==> config.mk <==
export PLATFORM = ihp-sg13g2
export DESIGN_NAME = accel_query_host_flat
export DESIGN_NICKNAME = d
export VERILOG_FILES = /design/src/rtl/accel_query_host_pkg.sv /design/src/rtl/accel_query_host_if.sv /design/src/rtl/accel_query_host_reply_timer.sv /design/src/rtl/accel_query_host.sv /design/src/flat_wrapper.sv
export SDC_FILE = /design/constraint.sdc
export NUM_CORES = 1
export LEC_CHECK = 0
export ABC_AREA = 0
export BUFFER_PORTS_ARGS = -buffer_cell sg13g2_buf_4
export CAP_MARGIN = 20
export CORE_MARGIN = 22
export CORE_UTILIZATION = 50
export CTS_BUF_LIST = sg13g2_buf_8
export DETAILED_ROUTE_END_ITERATION = 8
export PLACE_DENSITY = 0.76
export SLEW_MARGIN = 40
export SYNTH_ARGS = -nofsm -noshare
export SYNTH_HDL_FRONTEND = slang
export SYNTH_SLANG_ARGS = --single-unit
export TNS_END_PERCENT = 5
==> constraint.sdc <==
create_clock -name CLK_50 -period 1.1 [get_ports CLK_50]
set_input_delay 0.11 -clock CLK_50 [delete_from_list [all_inputs] [get_ports CLK_50]]
set_output_delay 0.11 -clock CLK_50 [all_outputs]
set_load 0.05 [all_outputs]
==> src/rtl/accel_query_host_pkg.sv <==
// Shared types and constants for the accelerometer query host: FSM states,
// UART command bytes, error causes and the axis-to-command mapping.
package accel_query_pkg;

  typedef enum logic [2:0] {
    ST_IDLE,
    ST_SEND,
    ST_WAIT_TX,
    ST_HDR,
    ST_LO,
    ST_HI
  } state_t;

  localparam logic [7:0] CMD_X = 8'h78;
  localparam logic [7:0] CMD_Y = 8'h79;
  localparam logic [7:0] CMD_Z = 8'h7A;

  localparam logic [1:0] ERR_NONE     = 2'd0;
  localparam logic [1:0] ERR_BAD_AXIS = 2'd1;
  localparam logic [1:0] ERR_BAD_HDR  = 2'd2;
  localparam logic [1:0] ERR_TIMEOUT  = 2'd3;

  localparam logic [1:0] AXIS_INVALID = 2'd3;

  function automatic logic [7:0] axis_cmd(input logic [1:0] axis);
    case (axis)
      2'd0:    axis_cmd = CMD_X;
      2'd1:    axis_cmd = CMD_Y;
      2'd2:    axis_cmd = CMD_Z;
      default: axis_cmd = '0;
    endcase
  endfunction

endpackage

==> src/rtl/accel_query_host_if.sv <==
// Query/UART/result bundle of accel_query_host. master = environment side
// (requester, UART model), slave = the query host itself.
interface accel_query_host_if;
  logic        req;
  logic [1:0]  axis;
  logic        tx_start;
  logic [7:0]  tx_data;
  logic        tx_busy;
  logic        rx_ready;
  logic [7:0]  rx_data;
  logic [15:0] sample;
  logic [1:0]  sample_axis;
  logic        sample_valid;
  logic        err;
  logic [1:0]  err_code;
  logic        busy;

  modport master (
    output req, axis, tx_busy, rx_ready, rx_data,
    input  tx_start, tx_data, sample, sample_axis, sample_valid, err, err_code, busy
  );

  modport slave (
    input  req, axis, tx_busy, rx_ready, rx_data,
    output tx_start, tx_data, sample, sample_axis, sample_valid, err, err_code, busy
  );
endinterface

==> src/rtl/accel_query_host_reply_timer.sv <==
// Reply inactivity timer: counts enabled cycles since the last clear and
// flags expiry on the cycle whose edge completes TIMEOUT_CYCLES counts.
module reply_timer #(
  parameter int unsigned TIMEOUT_CYCLES = 2500000
) (
  input  logic clk_i,
  input  logic rst_ni,
  input  logic clear_i,
  input  logic enable_i,
  output logic expired_o
);

  localparam int unsigned W = (TIMEOUT_CYCLES > 2) ? $clog2(TIMEOUT_CYCLES) : 1;
  localparam logic [W-1:0] LIMIT = W'(TIMEOUT_CYCLES - 1);

  logic [W-1:0] count_q, count_d;

  always_comb begin
    count_d = count_q;
    if (clear_i)
      count_d = '0;
    else if (enable_i && (count_q != LIMIT))
      count_d = count_q + W'(1);
  end

  always_ff @(posedge clk_i or negedge rst_ni) begin
    if (!rst_ni) count_q <= '0;
    else         count_q <= count_d;
  end

  assign expired_o = enable_i && (count_q == LIMIT);

endmodule

==> src/rtl/accel_query_host.sv <==
// Accelerometer query host: sends an axis command over UART, then collects a
// header byte and a little-endian 16-bit reading. Optional round-robin
// self-polling is enabled by defining ACCEL_QUERY_AUTOPOLL_EN.
module accel_query_host
  import accel_query_pkg::*;
#(
  parameter int unsigned TIMEOUT_CYCLES = 2500000,
  parameter logic [7:0]  HDR_BYTE       = 8'h00
) (
  input logic               CLK_50,
  input logic               iRSTN,
  accel_query_host_if.slave bus
);

  state_t      state_q, state_d;
  logic [1:0]  axis_q, axis_d;
  logic [7:0]  lo_q, lo_d;
  logic        seen_busy_q, seen_busy_d;
  logic        tx_start_q, tx_start_d;
  logic [7:0]  tx_data_q, tx_data_d;
  logic [15:0] sample_q, sample_d;
  logic [1:0]  sample_axis_q, sample_axis_d;
  logic        sample_valid_q, sample_valid_d;
  logic        err_q, err_d;
  logic [1:0]  err_code_q, err_code_d;

  logic        issue;
  logic [1:0]  issue_axis;
  logic        tx_done, tmr_clear, tmr_en, tmr_expired, timeout_hit;

`ifdef ACCEL_QUERY_AUTOPOLL_EN
  logic [1:0] rr_q, rr_d;
  logic       idle_q;

  // idle_q delays the self-issued query by one IDLE cycle; an explicit req wins.
  always_comb begin
    issue      = (state_q == ST_IDLE) && (bus.req || idle_q);
    issue_axis = bus.req ? bus.axis : rr_q;
    rr_d       = rr_q;
    if (issue && !bus.req)
      rr_d = (rr_q == 2'd2) ? 2'd0 : rr_q + 2'd1;
  end

  always_ff @(posedge CLK_50 or negedge iRSTN) begin
    if (!iRSTN) begin
      rr_q   <= '0;
      idle_q <= 1'b0;
    end else begin
      rr_q   <= rr_d;
      idle_q <= (state_q == ST_IDLE);
    end
  end
`else
  assign issue      = (state_q == ST_IDLE) && bus.req;
  assign issue_axis = bus.axis;
`endif

  assign tx_done     = seen_busy_q && !bus.tx_busy;
  assign tmr_en      = (state_q == ST_WAIT_TX) || (state_q == ST_HDR) ||
                       (state_q == ST_LO) || (state_q == ST_HI);
  assign tmr_clear   = bus.rx_ready || ((state_q == ST_SEND) && !bus.tx_busy);
  assign timeout_hit = tmr_expired && !bus.rx_ready;

  reply_timer #(
    .TIMEOUT_CYCLES(TIMEOUT_CYCLES)
  ) u_timer (
    .clk_i    (CLK_50),
    .rst_ni   (iRSTN),
    .clear_i  (tmr_clear),
    .enable_i (tmr_en),
    .expired_o(tmr_expired)
  );

  always_ff @(posedge CLK_50 or negedge iRSTN) begin
    if (!iRSTN) begin
      state_q        <= ST_IDLE;
      axis_q         <= '0;
      lo_q           <= '0;
      seen_busy_q    <= 1'b0;
      tx_start_q     <= 1'b0;
      tx_data_q      <= '0;
      sample_q       <= '0;
      sample_axis_q  <= '0;
      sample_valid_q <= 1'b0;
      err_q          <= 1'b0;
      err_code_q     <= ERR_NONE;
    end else begin
      state_q        <= state_d;
      axis_q         <= axis_d;
      lo_q           <= lo_d;
      seen_busy_q    <= seen_busy_d;
      tx_start_q     <= tx_start_d;
      tx_data_q      <= tx_data_d;
      sample_q       <= sample_d;
      sample_axis_q  <= sample_axis_d;
      sample_valid_q <= sample_valid_d;
      err_q          <= err_d;
      err_code_q     <= err_code_d;
    end
  end

  always_comb begin
    state_d = state_q;
    case (state_q)
      ST_IDLE:    if (issue && (issue_axis != AXIS_INVALID)) state_d = ST_SEND;
      ST_SEND:    if (!bus.tx_busy) state_d = ST_WAIT_TX;
      ST_WAIT_TX: begin
        if (tx_done)          state_d = ST_HDR;
        else if (timeout_hit) state_d = ST_IDLE;
      end
      ST_HDR: begin
        if (bus.rx_ready)     state_d = (bus.rx_data == HDR_BYTE) ? ST_LO : ST_IDLE;
        else if (timeout_hit) state_d = ST_IDLE;
      end
      ST_LO: begin
        if (bus.rx_ready)     state_d = ST_HI;
        else if (timeout_hit) state_d = ST_IDLE;
      end
      ST_HI:      if (bus.rx_ready || timeout_hit) state_d = ST_IDLE;
      default:    state_d = ST_IDLE;
    endcase
  end

  always_comb begin
    tx_start_d     = 1'b0;
    tx_data_d      = tx_data_q;
    sample_d       = sample_q;
    sample_axis_d  = sample_axis_q;
    sample_valid_d = 1'b0;
    err_d          = 1'b0;
    err_code_d     = err_code_q;
    axis_d         = axis_q;
    lo_d           = lo_q;
    seen_busy_d    = seen_busy_q;
    case (state_q)
      ST_IDLE: begin
        if (issue) begin
          if (issue_axis == AXIS_INVALID) begin
            err_d      = 1'b1;
            err_code_d = ERR_BAD_AXIS;
          end else begin
            axis_d = issue_axis;
          end
        end
      end
      ST_SEND: begin
        if (!bus.tx_busy) begin
          tx_start_d  = 1'b1;
          tx_data_d   = axis_cmd(axis_q);
          seen_busy_d = 1'b0;
        end
      end
      ST_WAIT_TX: begin
        if (bus.tx_busy) seen_busy_d = 1'b1;
        if (!tx_done && timeout_hit) begin
          err_d      = 1'b1;
          err_code_d = ERR_TIMEOUT;
        end
      end
      ST_HDR: begin
        if (bus.rx_ready) begin
          if (bus.rx_data != HDR_BYTE) begin
            err_d      = 1'b1;
            err_code_d = ERR_BAD_HDR;
          end
        end else if (timeout_hit) begin
          err_d      = 1'b1;
          err_code_d = ERR_TIMEOUT;
        end
      end
      ST_LO: begin
        if (bus.rx_ready) begin
          lo_d = bus.rx_data;
        end else if (timeout_hit) begin
          err_d      = 1'b1;
          err_code_d = ERR_TIMEOUT;
        end
      end
      ST_HI: begin
        if (bus.rx_ready) begin
          sample_d       = {bus.rx_data, lo_q};
          sample_axis_d  = axis_q;
          sample_valid_d = 1'b1;
        end else if (timeout_hit) begin
          err_d      = 1'b1;
          err_code_d = ERR_TIMEOUT;
        end
      end
      default: ;
    endcase
  end

  assign bus.tx_start     = tx_start_q;
  assign bus.tx_data      = tx_data_q;
  assign bus.sample       = sample_q;
  assign bus.sample_axis  = sample_axis_q;
  assign bus.sample_valid = sample_valid_q;
  assign bus.err          = err_q;
  assign bus.err_code     = err_code_q;
  assign bus.busy         = (state_q != ST_IDLE);

endmodule

==> src/flat_wrapper.sv <==
// flat-port wrapper written by rule: the top's interface ports become plain ports
module accel_query_host_flat import accel_query_pkg::*;
#(
  parameter int unsigned TIMEOUT_CYCLES = 2500000,
  parameter logic [7:0]  HDR_BYTE       = 8'h00
)
  (CLK_50, iRSTN, bus_req, bus_axis, bus_tx_busy, bus_rx_ready, bus_rx_data, bus_tx_start, bus_tx_data, bus_sample, bus_sample_axis, bus_sample_valid, bus_err, bus_err_code, bus_busy);
  accel_query_host_if bus_i ();
  input logic CLK_50;
  input logic iRSTN;
  input wire logic [$bits(bus_i.req)-1:0] bus_req;
  input wire logic [$bits(bus_i.axis)-1:0] bus_axis;
  input wire logic [$bits(bus_i.tx_busy)-1:0] bus_tx_busy;
  input wire logic [$bits(bus_i.rx_ready)-1:0] bus_rx_ready;
  input wire logic [$bits(bus_i.rx_data)-1:0] bus_rx_data;
  output wire logic [$bits(bus_i.tx_start)-1:0] bus_tx_start;
  output wire logic [$bits(bus_i.tx_data)-1:0] bus_tx_data;
  output wire logic [$bits(bus_i.sample)-1:0] bus_sample;
  output wire logic [$bits(bus_i.sample_axis)-1:0] bus_sample_axis;
  output wire logic [$bits(bus_i.sample_valid)-1:0] bus_sample_valid;
  output wire logic [$bits(bus_i.err)-1:0] bus_err;
  output wire logic [$bits(bus_i.err_code)-1:0] bus_err_code;
  output wire logic [$bits(bus_i.busy)-1:0] bus_busy;
  assign bus_i.req = bus_req;
  assign bus_i.axis = bus_axis;
  assign bus_i.tx_busy = bus_tx_busy;
  assign bus_i.rx_ready = bus_rx_ready;
  assign bus_i.rx_data = bus_rx_data;
  assign bus_tx_start = bus_i.tx_start;
  assign bus_tx_data = bus_i.tx_data;
  assign bus_sample = bus_i.sample;
  assign bus_sample_axis = bus_i.sample_axis;
  assign bus_sample_valid = bus_i.sample_valid;
  assign bus_err = bus_i.err;
  assign bus_err_code = bus_i.err_code;
  assign bus_busy = bus_i.busy;
  accel_query_host #(.TIMEOUT_CYCLES(TIMEOUT_CYCLES), .HDR_BYTE(HDR_BYTE)) u_core (.CLK_50(CLK_50), .iRSTN(iRSTN), .bus(bus_i));
endmodule
### After elaboration in Yosys (flattened, before gate mapping)

Cells that the tools add are included.

* equality and inequality tests: 20
* muxes and demuxes: 35
* reduce and logical (&&, ||, !) cells: 32
* bitwise logic cells: 2
* add/sub/neg operators: 1

Operators with widths (count)
* $mux 22: 2
* $mux 3: 8
* $add 22x1->22 const B: 1
* $eq 22x22->1 const B: 1
* $ne 22x22->1 const B: 1
* $pmux 7 s3: 1
* $pmux 3 s6: 1
* $ne 2x2->1 const B: 8
* $mux 2: 7
* $mux 1: 13
* $reduce_and 3->1: 3
* $logic_and 1x1->1: 8
* $logic_not 8->1: 1
* $pmux 2 s4: 1
* $reduce_bool 8->1: 1
* $eq 3x2->1 const B: 2
* $eq 3x3->1 const B: 2
* $reduce_and 2->1: 3
* $reduce_and 6->1: 1
* $logic_or 1x1->1: 5
* $eq 2x2->1 const B: 2
* $pmux 1 s4: 1
* $reduce_bool 2->1: 2
* $reduce_bool 4->1: 1
* other kinds (11): 14

* word-level logic and storage cells: 102
* output and inout bits: 32
* bits of input ports: 15
* register bits: 67

### Longest topological paths before layout

Gate-level depths: netlist of run 1.

* depth after elaboration: 9
* gate-level depth with buffers: 8
* gate-level depth less buffers: 5

### Modules after synthesis

From an unflattened synthesis of run 1, not the netlist that was laid out.

* cells, all modules: 283
* area total of the unflattened synthesis: 5494.0 µm²

By module, submodules not included
* accel_query_host: cells each 165, area each 3440.1 µm², instances 1
* reply_timer: cells each 118, area each 2053.9 µm², instances 1

### Least setup slack after synthesis of run 1

Ideal clock, no wire load.

* kind: reg-to-reg
* start: register u_core.u_timer.count_q[0]
* end: register u_core.u_timer.count_q[0]
* path slack: -3 ps
* data required time: 979 ps
* library setup time: 121 ps
* arrival time: 982 ps
* path buffers: 2
* cell stages (with the launch flop): 8
* path through: dfrbpq_1 nand4_1 nor2_2 and3_1 buf_8 buf_16 o21ai_1 a21oi_2

* cells in the longest elaborated chain, start to end: 3
* elaborated cells between the ends (all ways): 6
* classes of those cells: add/sub: 1; eq/ne: 1; mux: 2; reduce/logical: 2

Ends and longest elaborated chain
* start, declared: RTL line accel_query_host_reply_timer.sv:16 `logic [W-1:0] count_q, count_d;`
* start signal, assigned: RTL line accel_query_host_reply_timer.sv:28 `else count_q <= count_d;`
* $add 22x1->22 or $ne 22x22->1 (tied branches): RTL line accel_query_host_reply_timer.sv:23, accel_query_host_reply_timer.sv:22
* $mux 22 or $logic_and 1x1->1 (tied branches): RTL line accel_query_host_reply_timer.sv:22 `else if (enable_i && (count_q != LIMIT))`
* $mux 22 or $reduce_bool 2->1 (tied branches)

Parallel ways exist; a longest one is shown, timed or not. The select of a mux whose other input is x is not followed.
A chain may end at the register's enable or synchronous reset.

### Worst setup path in the final report of run 1

* start: register u_core.u_timer.count_q[9]
* end: register u_core.u_timer.count_q[5]

* cells in the longest elaborated chain, start to end: 3

Ends and longest elaborated chain (RTL line)
* $ne 22x22->1: accel_query_host_reply_timer.sv:22
* $logic_and 1x1->1: accel_query_host_reply_timer.sv:22
* $reduce_bool 2->1 (no line)

Every way passes these cells.

==> metrics, run 1 <==
status complete, but fails checks; failing checks fanout limit, setup timing; worst min path class in2async; Worst-path clk slew 30 ps; H-tree depth 4; Fill cells 496; core area 0.0107 mm2; Starting Density 52.0%; peak supply drop roughly 20 mV; largest net degree at the start of global routing 17; vias per inst approximately 6.1; first-pass GRT wire length 16,000 um; RSZ-0062 raised after global routing true; Clock Skew 3.39 ps; CTS tree built; reg-to-reg endpoint u_core.u_timer.count_q[5]$_DFFE_PN0P_; Pre-Repair DR Iteration Count 4; Worst EP required 1200 ps; Final #Nets approximately 420; Max FO, Critical Path 5; Crit Reg-Reg Startpoint u_core.u_timer.count_q[9]$_DFFE_PN0P_; max-fanout violation count 1; Final ANT Viol Nets 0; crit path DAT 1270 ps; Max Fclk 0.853 GHz; Util after Layout 66.1%; Overflow after GRT 0; Final GP Congestion 0.522; starting DRC count in detailed routing 131; total wire length between 10,000 and 15,000 um; hold_buf cts 0; synthesized flop and latch total 62; Startpoint Class register; Worst setup EP type register; cell count after synthesis between 200 and 300; gr usage total 6.45%; final setup vio count 15; clock buffer count from CTS 17; layout cell share with drive strength beyond 1 roughly a quarter; area of the mapped netlist approximately 0.0056 mm2; hpwl dp 8000 um; Fin. Hold Viols 0; Hold Slack 87.3 ps; vias in the first global route approximately 2.5k; Root Buffer buf_8; drt drc 0; Worst-Margin Slew 247 ps; ys flop type dfrbpq_1; Avg WL per Cell 25.1 um; PwrDens ~960 mW/mm2; antenna violations before repair 0; post-synth top area cell dfrbpq_1; slew margin rel. 90.2%; Metal2 usage 17.0%; die height 150 um; Buffers on Ports 44; synth top area cells dfrbpq_1 54%, mux2_1 9.1%, nor2_1 3.1%; antenna cells 0; synth unique cells 35; Metal4 usage 0%; Tmin final 1170 ps; Avg Synthesized Cell Area 19.3 um2; Tap Count 0; Final Max Tran Viols 0; Clock Latency Late Sink 220 ps; worst reg2reg path depth 6; max-cap violations 0; GR Layer Usage Metal3 9.68%; register area share after synthesis 54.4%; CTS sink cnt 62; GRT Max-Usage Layer Metal2; Yosys warnings 1; Setup WS post-layout -72.0 ps; Die Width 150 um; post-synth top area share a little over half; Clock Path Buffers 2; FF-to-FF setup slack -70 ps; die area 0.0224 mm2; leak pwr 281 nW; ratio of final minimum period to clock period 107%; I/O pin count 47; WS Path Type reg2reg; Vias approximately 2.5k; Rows 27; P&R area growth vs syn 27.1%
cell usage after synthesis (all sizes together), types with 2 or more instances:
master	n
nand3	18
and3	5
dfrbpq	62
or3	7
nor4	7
xnor2	6
nand4	10
a22oi	2
and2	4
a21o	2
nor2	26
nor2b	4
buf	18
nand3b	2
nand2b	8
nor3	11
or2	2
xor2	7
inv	9
a21oi	16
mux2	28
a221oi	2
nand2	14
o21ai	16
worst max path at each step:
stage	start	end	slack [ps]	depth (start not counted)
after floorplan	u_core.u_timer.count_q[0]$_DFFE_PN0P_	u_core.u_timer.count_q[0]$_DFFE_PN0P_	10	7
after global placement	u_core.state_q[2]$_DFFE_PN0P_	u_core.u_timer.count_q[1]$_DFFE_PN0P_	-4	6
after detailed placement	u_core.u_timer.count_q[9]$_DFFE_PN0P_	u_core.u_timer.count_q[2]$_DFFE_PN0P_	-60	6
after CTS	u_core.u_timer.count_q[9]$_DFFE_PN0P_	u_core.u_timer.count_q[4]$_DFFE_PN0P_	-80	6
after global routing	u_core.u_timer.count_q[9]$_DFFE_PN0P_	u_core.bus.err_code[0]$_DFFE_PN0P_	-200	5
final	u_core.u_timer.count_q[9]$_DFFE_PN0P_	u_core.u_timer.count_q[5]$_DFFE_PN0P_	-70	6
layer usage:
layer   share of wire [%]  routed length [um]  up-vias
Metal1                  -                   -     1305
Metal2                 53                5430     1149
Metal3                 44                4520       56
Metal4                3.2                 331        0
Metal5                  0                   0        -
power breakdown:
part | internal [mW] | switching, mW
Clock | 1.13 | 0.608
Sequential | 3.45 | 0.150
Combinational | 0.609 | 0.856
Total | 5.19 | 1.61
registers in the layout, indices dropped and copies added (netlist names):
name,flops
u_core.bus.sample_valid,1
u_core.bus.tx_data,3
u_core.state_q,3
u_core.bus.err,1
u_core.bus.tx_start,1
u_core.axis_q,2
u_core.lo_q,8
u_core.bus.sample,16
u_core.u_timer.count_q,22
u_core.bus.err_code,2
u_core.seen_busy_q,1
u_core.bus.sample_axis,2
critical path, stage by stage, from the launching register on:
cell	delay, ps
dfrbpq_1	180
or4_1	220
nor4_2	160
and3_2	220
buf_4	120
o21ai_1	80
a21oi_1	70
stage by stage:
stage               power [mW]  setup TNS (ps)  std cells  area [um2]  setup slack, ps
finish                    6.80            -566        409        7090            -72.0
floorplan                 4.50               0        290        5590             9.97
CTS                       6.80            -704        405        7010            -76.4
global route              7.05           -2120        409        7090             -198
global placement          5.02           -4.86        386        6570            -4.45
detailed placement        5.05            -566        386        6570            -63.2
final cells by class:
cell class                 instances  area [um2]  area share, %
multi-input combinational        199        2280           32.1
sequential                        62        3040           42.9
clock buffer                      17         401           5.65
clock inverter                     2        10.9          0.153
timing repair buffer             118        1300           18.3
tie                                2        14.5          0.205
inverter                           9        49.0          0.691
timing repair:
item,4_1_cts,5_1_grt
gates cloned,0,0
setup endpoints to repair,18,56
gates resized for setup,5,16
setup buffers,0,4
pin swaps,7,16
kinds of logic (layout without fill, tap and decap cells):
kind of cell	count (synthesis)	after routing	share of synthesized area (%)
other	1	2	0.130
muxes	28	28	9.10
DFF	62	62	54.4
AOI/OAI and AO/OA	38	38	6.66
xor gates and xnor gates	13	13	3.38
buffers and inverters	27	146	5.62
and+or+nand+nor	120	120	20.7
layout by cell type (no fill, tap or decap), types with 2 or more instances in the layout:
| master | count |
|---|---|
| tielo | 2 |
| buf_8 | 20 |
| a22oi_1 | 2 |
| a221oi_1 | 2 |
| nor3_2 | 5 |
| xor2_1 | 7 |
| mux2_1 | 28 |
| nand2b_1 | 7 |
| nor4_1 | 3 |
| dfrbpq_2 | 4 |
| nor2_2 | 2 |
| buf_2 | 17 |
| buf_1 | 48 |
| buf_4 | 50 |
| and3_1 | 3 |
| nand4_1 | 10 |
| nor2b_1 | 4 |
| and2_1 | 4 |
| dfrbpq_1 | 58 |
| nor3_1 | 6 |
| nand2_1 | 13 |
| nand3_1 | 18 |
| nor4_2 | 4 |
| xnor2_1 | 6 |
| nand3b_1 | 2 |
| and3_2 | 2 |
| a21o_1 | 2 |
| o21ai_1 | 16 |
| inv_1 | 11 |
| or3_1 | 7 |
| a21oi_1 | 15 |
| nor2_1 | 24 |
(Power assumes the default switching activity.)
==> run 2, diff against run 1 <==
--- a/config.mk
+++ b/config.mk
@@ -8,7 +8,7 @@
 export ABC_AREA = 0
 export BUFFER_PORTS_ARGS = -buffer_cell sg13g2_buf_4
 export CAP_MARGIN = 20
-export CORE_MARGIN = 22
+export CORE_MARGIN = 20
 export CORE_UTILIZATION = 50
 export CTS_BUF_LIST = sg13g2_buf_8
 export DETAILED_ROUTE_END_ITERATION = 8
==> run 2 against run 1 <==
  * Final cell count shrank 3.2%
  * The run still ends with fanout limit, setup timing unresolved
  * Critical path type unchanged
  * Global-route usage is 0.31 points higher
  * Critical path depth did not move
  * Core utilization is 1.1 points lower
==> metrics, run 2 (synthesized netlist as in run 1, its figures left out) <==
hold_buf cts 0 (unchanged); clock buffer count from CTS 17 (unchanged); Reg with most FFs u_core.u_timer.count_q; first-pass GRT wire length 16,300 um (+1.6%); crit-path cells or4_1 -> nor4_2 -> and3_2 -> buf_1 -> or3_1 -> a21oi_1; die area 0.0212 mm2 (-5.3%); failing checks fanout limit, setup timing; ratio of final minimum period to clock period 105% (-1.6 points); Root Buffer buf_8; RSZ-0062 raised after global routing true; crit path DAT 1250 ps (-20 ps); CTS tree built; WS Path Type reg2reg; Final ANT Viol Nets 0 (unchanged); Clock Path Buffers 2 (unchanged); PnR Total Power 6.74 mW (-0.89%); max-cap violations 0 (unchanged); Clock Latency Late Sink 220 ps (about the same); Util after Layout 65.1% (-1.1 points); Tap Count 0 (unchanged); Worst EP required 1200 ps (about the same); die height 146 um (-2.7%); Final Max Tran Viols 0 (unchanged); P&R area growth vs syn 25.0%; Max FO, Critical Path 4 (-1); total wire length 10,100 um (-2.2%); commonest non-fill, non-tap cells in the layout 56 x dfrbpq_1, 47 x buf_4, 40 x buf_1, 28 x mux2_1, 24 x nor2_1; Overflow after GRT 0 (unchanged); max FFs per register 22 (unchanged); vias per inst 6.19 (+0.90%); Starting Density 52.0% (unchanged); Setup WS post-layout -54.0 ps (+18.0 ps); slowest CP cell or4_1; Final #Nets 411 (-3.1%); PwrDens 966 mW/mm2 (+0.73%); Fill cells 512 (+3.2%); slowest stage delay, CP 220 ps (about the same); drt drc 0 (unchanged); Die Width 146 um (-2.7%); gr usage total 6.76% (+0.31 points); Tmin final 1150 ps (-18.0 ps); layout cell share with drive strength beyond 1 26.0% (-0.40 points); CTS sink cnt 62 (unchanged); status complete, but fails checks; Avg WL per Cell 25.4 um (+1.0%); hpwl dp 7520 um (-6.0%); Buffers on Ports 44 (unchanged); starting DRC count in detailed routing 136 (+3.8%); Clock Skew 4.47 ps (+1.08 ps); final setup vio count 12 (-3); antenna violations before repair 0 (unchanged); crit-path leading delay family simple AND/OR/NAND/NOR gates; H-tree depth 4 (unchanged); Pre-Repair DR Iteration Count 4 (unchanged); vias in the first global route 2,562 (+1.3%); Rows 27 (unchanged); antenna cells 0 (unchanged); Worst setup EP type register; Hold Slack 87.6 ps (+0.285 ps); commonest non-fill, non-tap cell in the layout dfrbpq_1; Buf+Inv Stages, Crit Path 1 (unchanged); Worst-path clk slew 30 ps (about the same); Max Fclk 0.867 GHz (+1.6%); largest net degree at the start of global routing 17 (unchanged); peak supply drop 7.84 mV (-61%); Fin. Hold Viols 0 (unchanged); setup bufs post-CTS 0 (unchanged); worst min path class in2reg; I/O pin count 47 (unchanged); slew margin rel. 89.8% (-0.30 points); Final GP Congestion 0.524 (+0.34%); core area 0.0107 mm2 (unchanged); Startpoint Class register; Vias 2,452 (-2.3%); max-fanout violation count 1 (unchanged); dpl ws -45.1 ps (+18.1 ps); leak pwr 287 nW (+2.2%); Worst-Margin Slew 255 ps (+7.62 ps)
[run 2: through the flow]
stage                     setup TNS [ps]  cell area, um2  std cells
after floorplan                        0            5590        290
after global placement              -164            6510        377
after detailed placement            -353            6510        377
after CTS                           -283            6930        396
after global routing               -1170            6980        396
final                               -433            6980        396
[run 2: area by class of cell]
| cell class | count | area [um2] | share of cell area [%] |
|---|---|---|---|
| timing repair buffer | 105 | 1190 | 17.1 |
| clock buffer | 17 | 401 | 5.74 |
| tie | 2 | 14.5 | 0.208 |
| clock inverter | 2 | 10.9 | 0.156 |
| multi-input combinational | 199 | 2260 | 32.4 |
| sequential | 62 | 3050 | 43.7 |
| inverter | 9 | 49.0 | 0.702 |
[run 2: repair_timing]
item                                    CTS  global route
pin swaps                                 3             5
endpoints found under the setup margin   17            41
gates cloned                              0             0
resized for setup                         4            15
[run 2: path summary, 6_finish.rpt]
path / from / slack, ps / cells after the start / to
setup / recovery: u_core.u_timer.count_q[9]$_DFFE_PN0P_ / -50 / 6 / u_core.u_timer.count_q[8]$_DFFE_PN0P_
min in group asynchronous: iRSTN / 110 / 1 / u_core.u_timer.count_q[14]$_DFFE_PN0P_
hold / removal: bus_rx_data[1] / 90 / 2 / u_core.lo_q[1]$_DFFE_PN0P_
setup reg to reg: u_core.u_timer.count_q[9]$_DFFE_PN0P_ / -50 / 6 / u_core.u_timer.count_q[8]$_DFFE_PN0P_
hold reg to reg: u_core.lo_q[5]$_DFFE_PN0P_ / 320 / 1 / u_core.bus.sample[5]$_DFFE_PN0P_
max in group asynchronous: iRSTN / 630 / 3 / u_core.u_timer.count_q[21]$_DFFE_PN0P_
[run 2: worst reg2reg max path, stage by stage, from the launching register on]
cell and delay [ps]:
dfrbpq_2 190, or4_1 220, nor4_2 150, and3_2 210, buf_1 120, or3_1 100, a21oi_1 50
[run 2: per-layer routing]
layer / wire length (um) / up-vias / global-route usage [%]
Metal1: - / 1284 / -
Metal2: 5360 / 1134 / 16.9
Metal3: 4500 / 34 / 10.9
Metal4: 196 / 0 / 0
Metal5: 0 / - / 0
[run 2: power by group]
part | internal, mW | total, mW | switching [mW]
logic | 0.578 | 1.41 | 0.829
registers | 3.45 | 3.59 | 0.139
clock network | 1.13 | 1.74 | 0.617
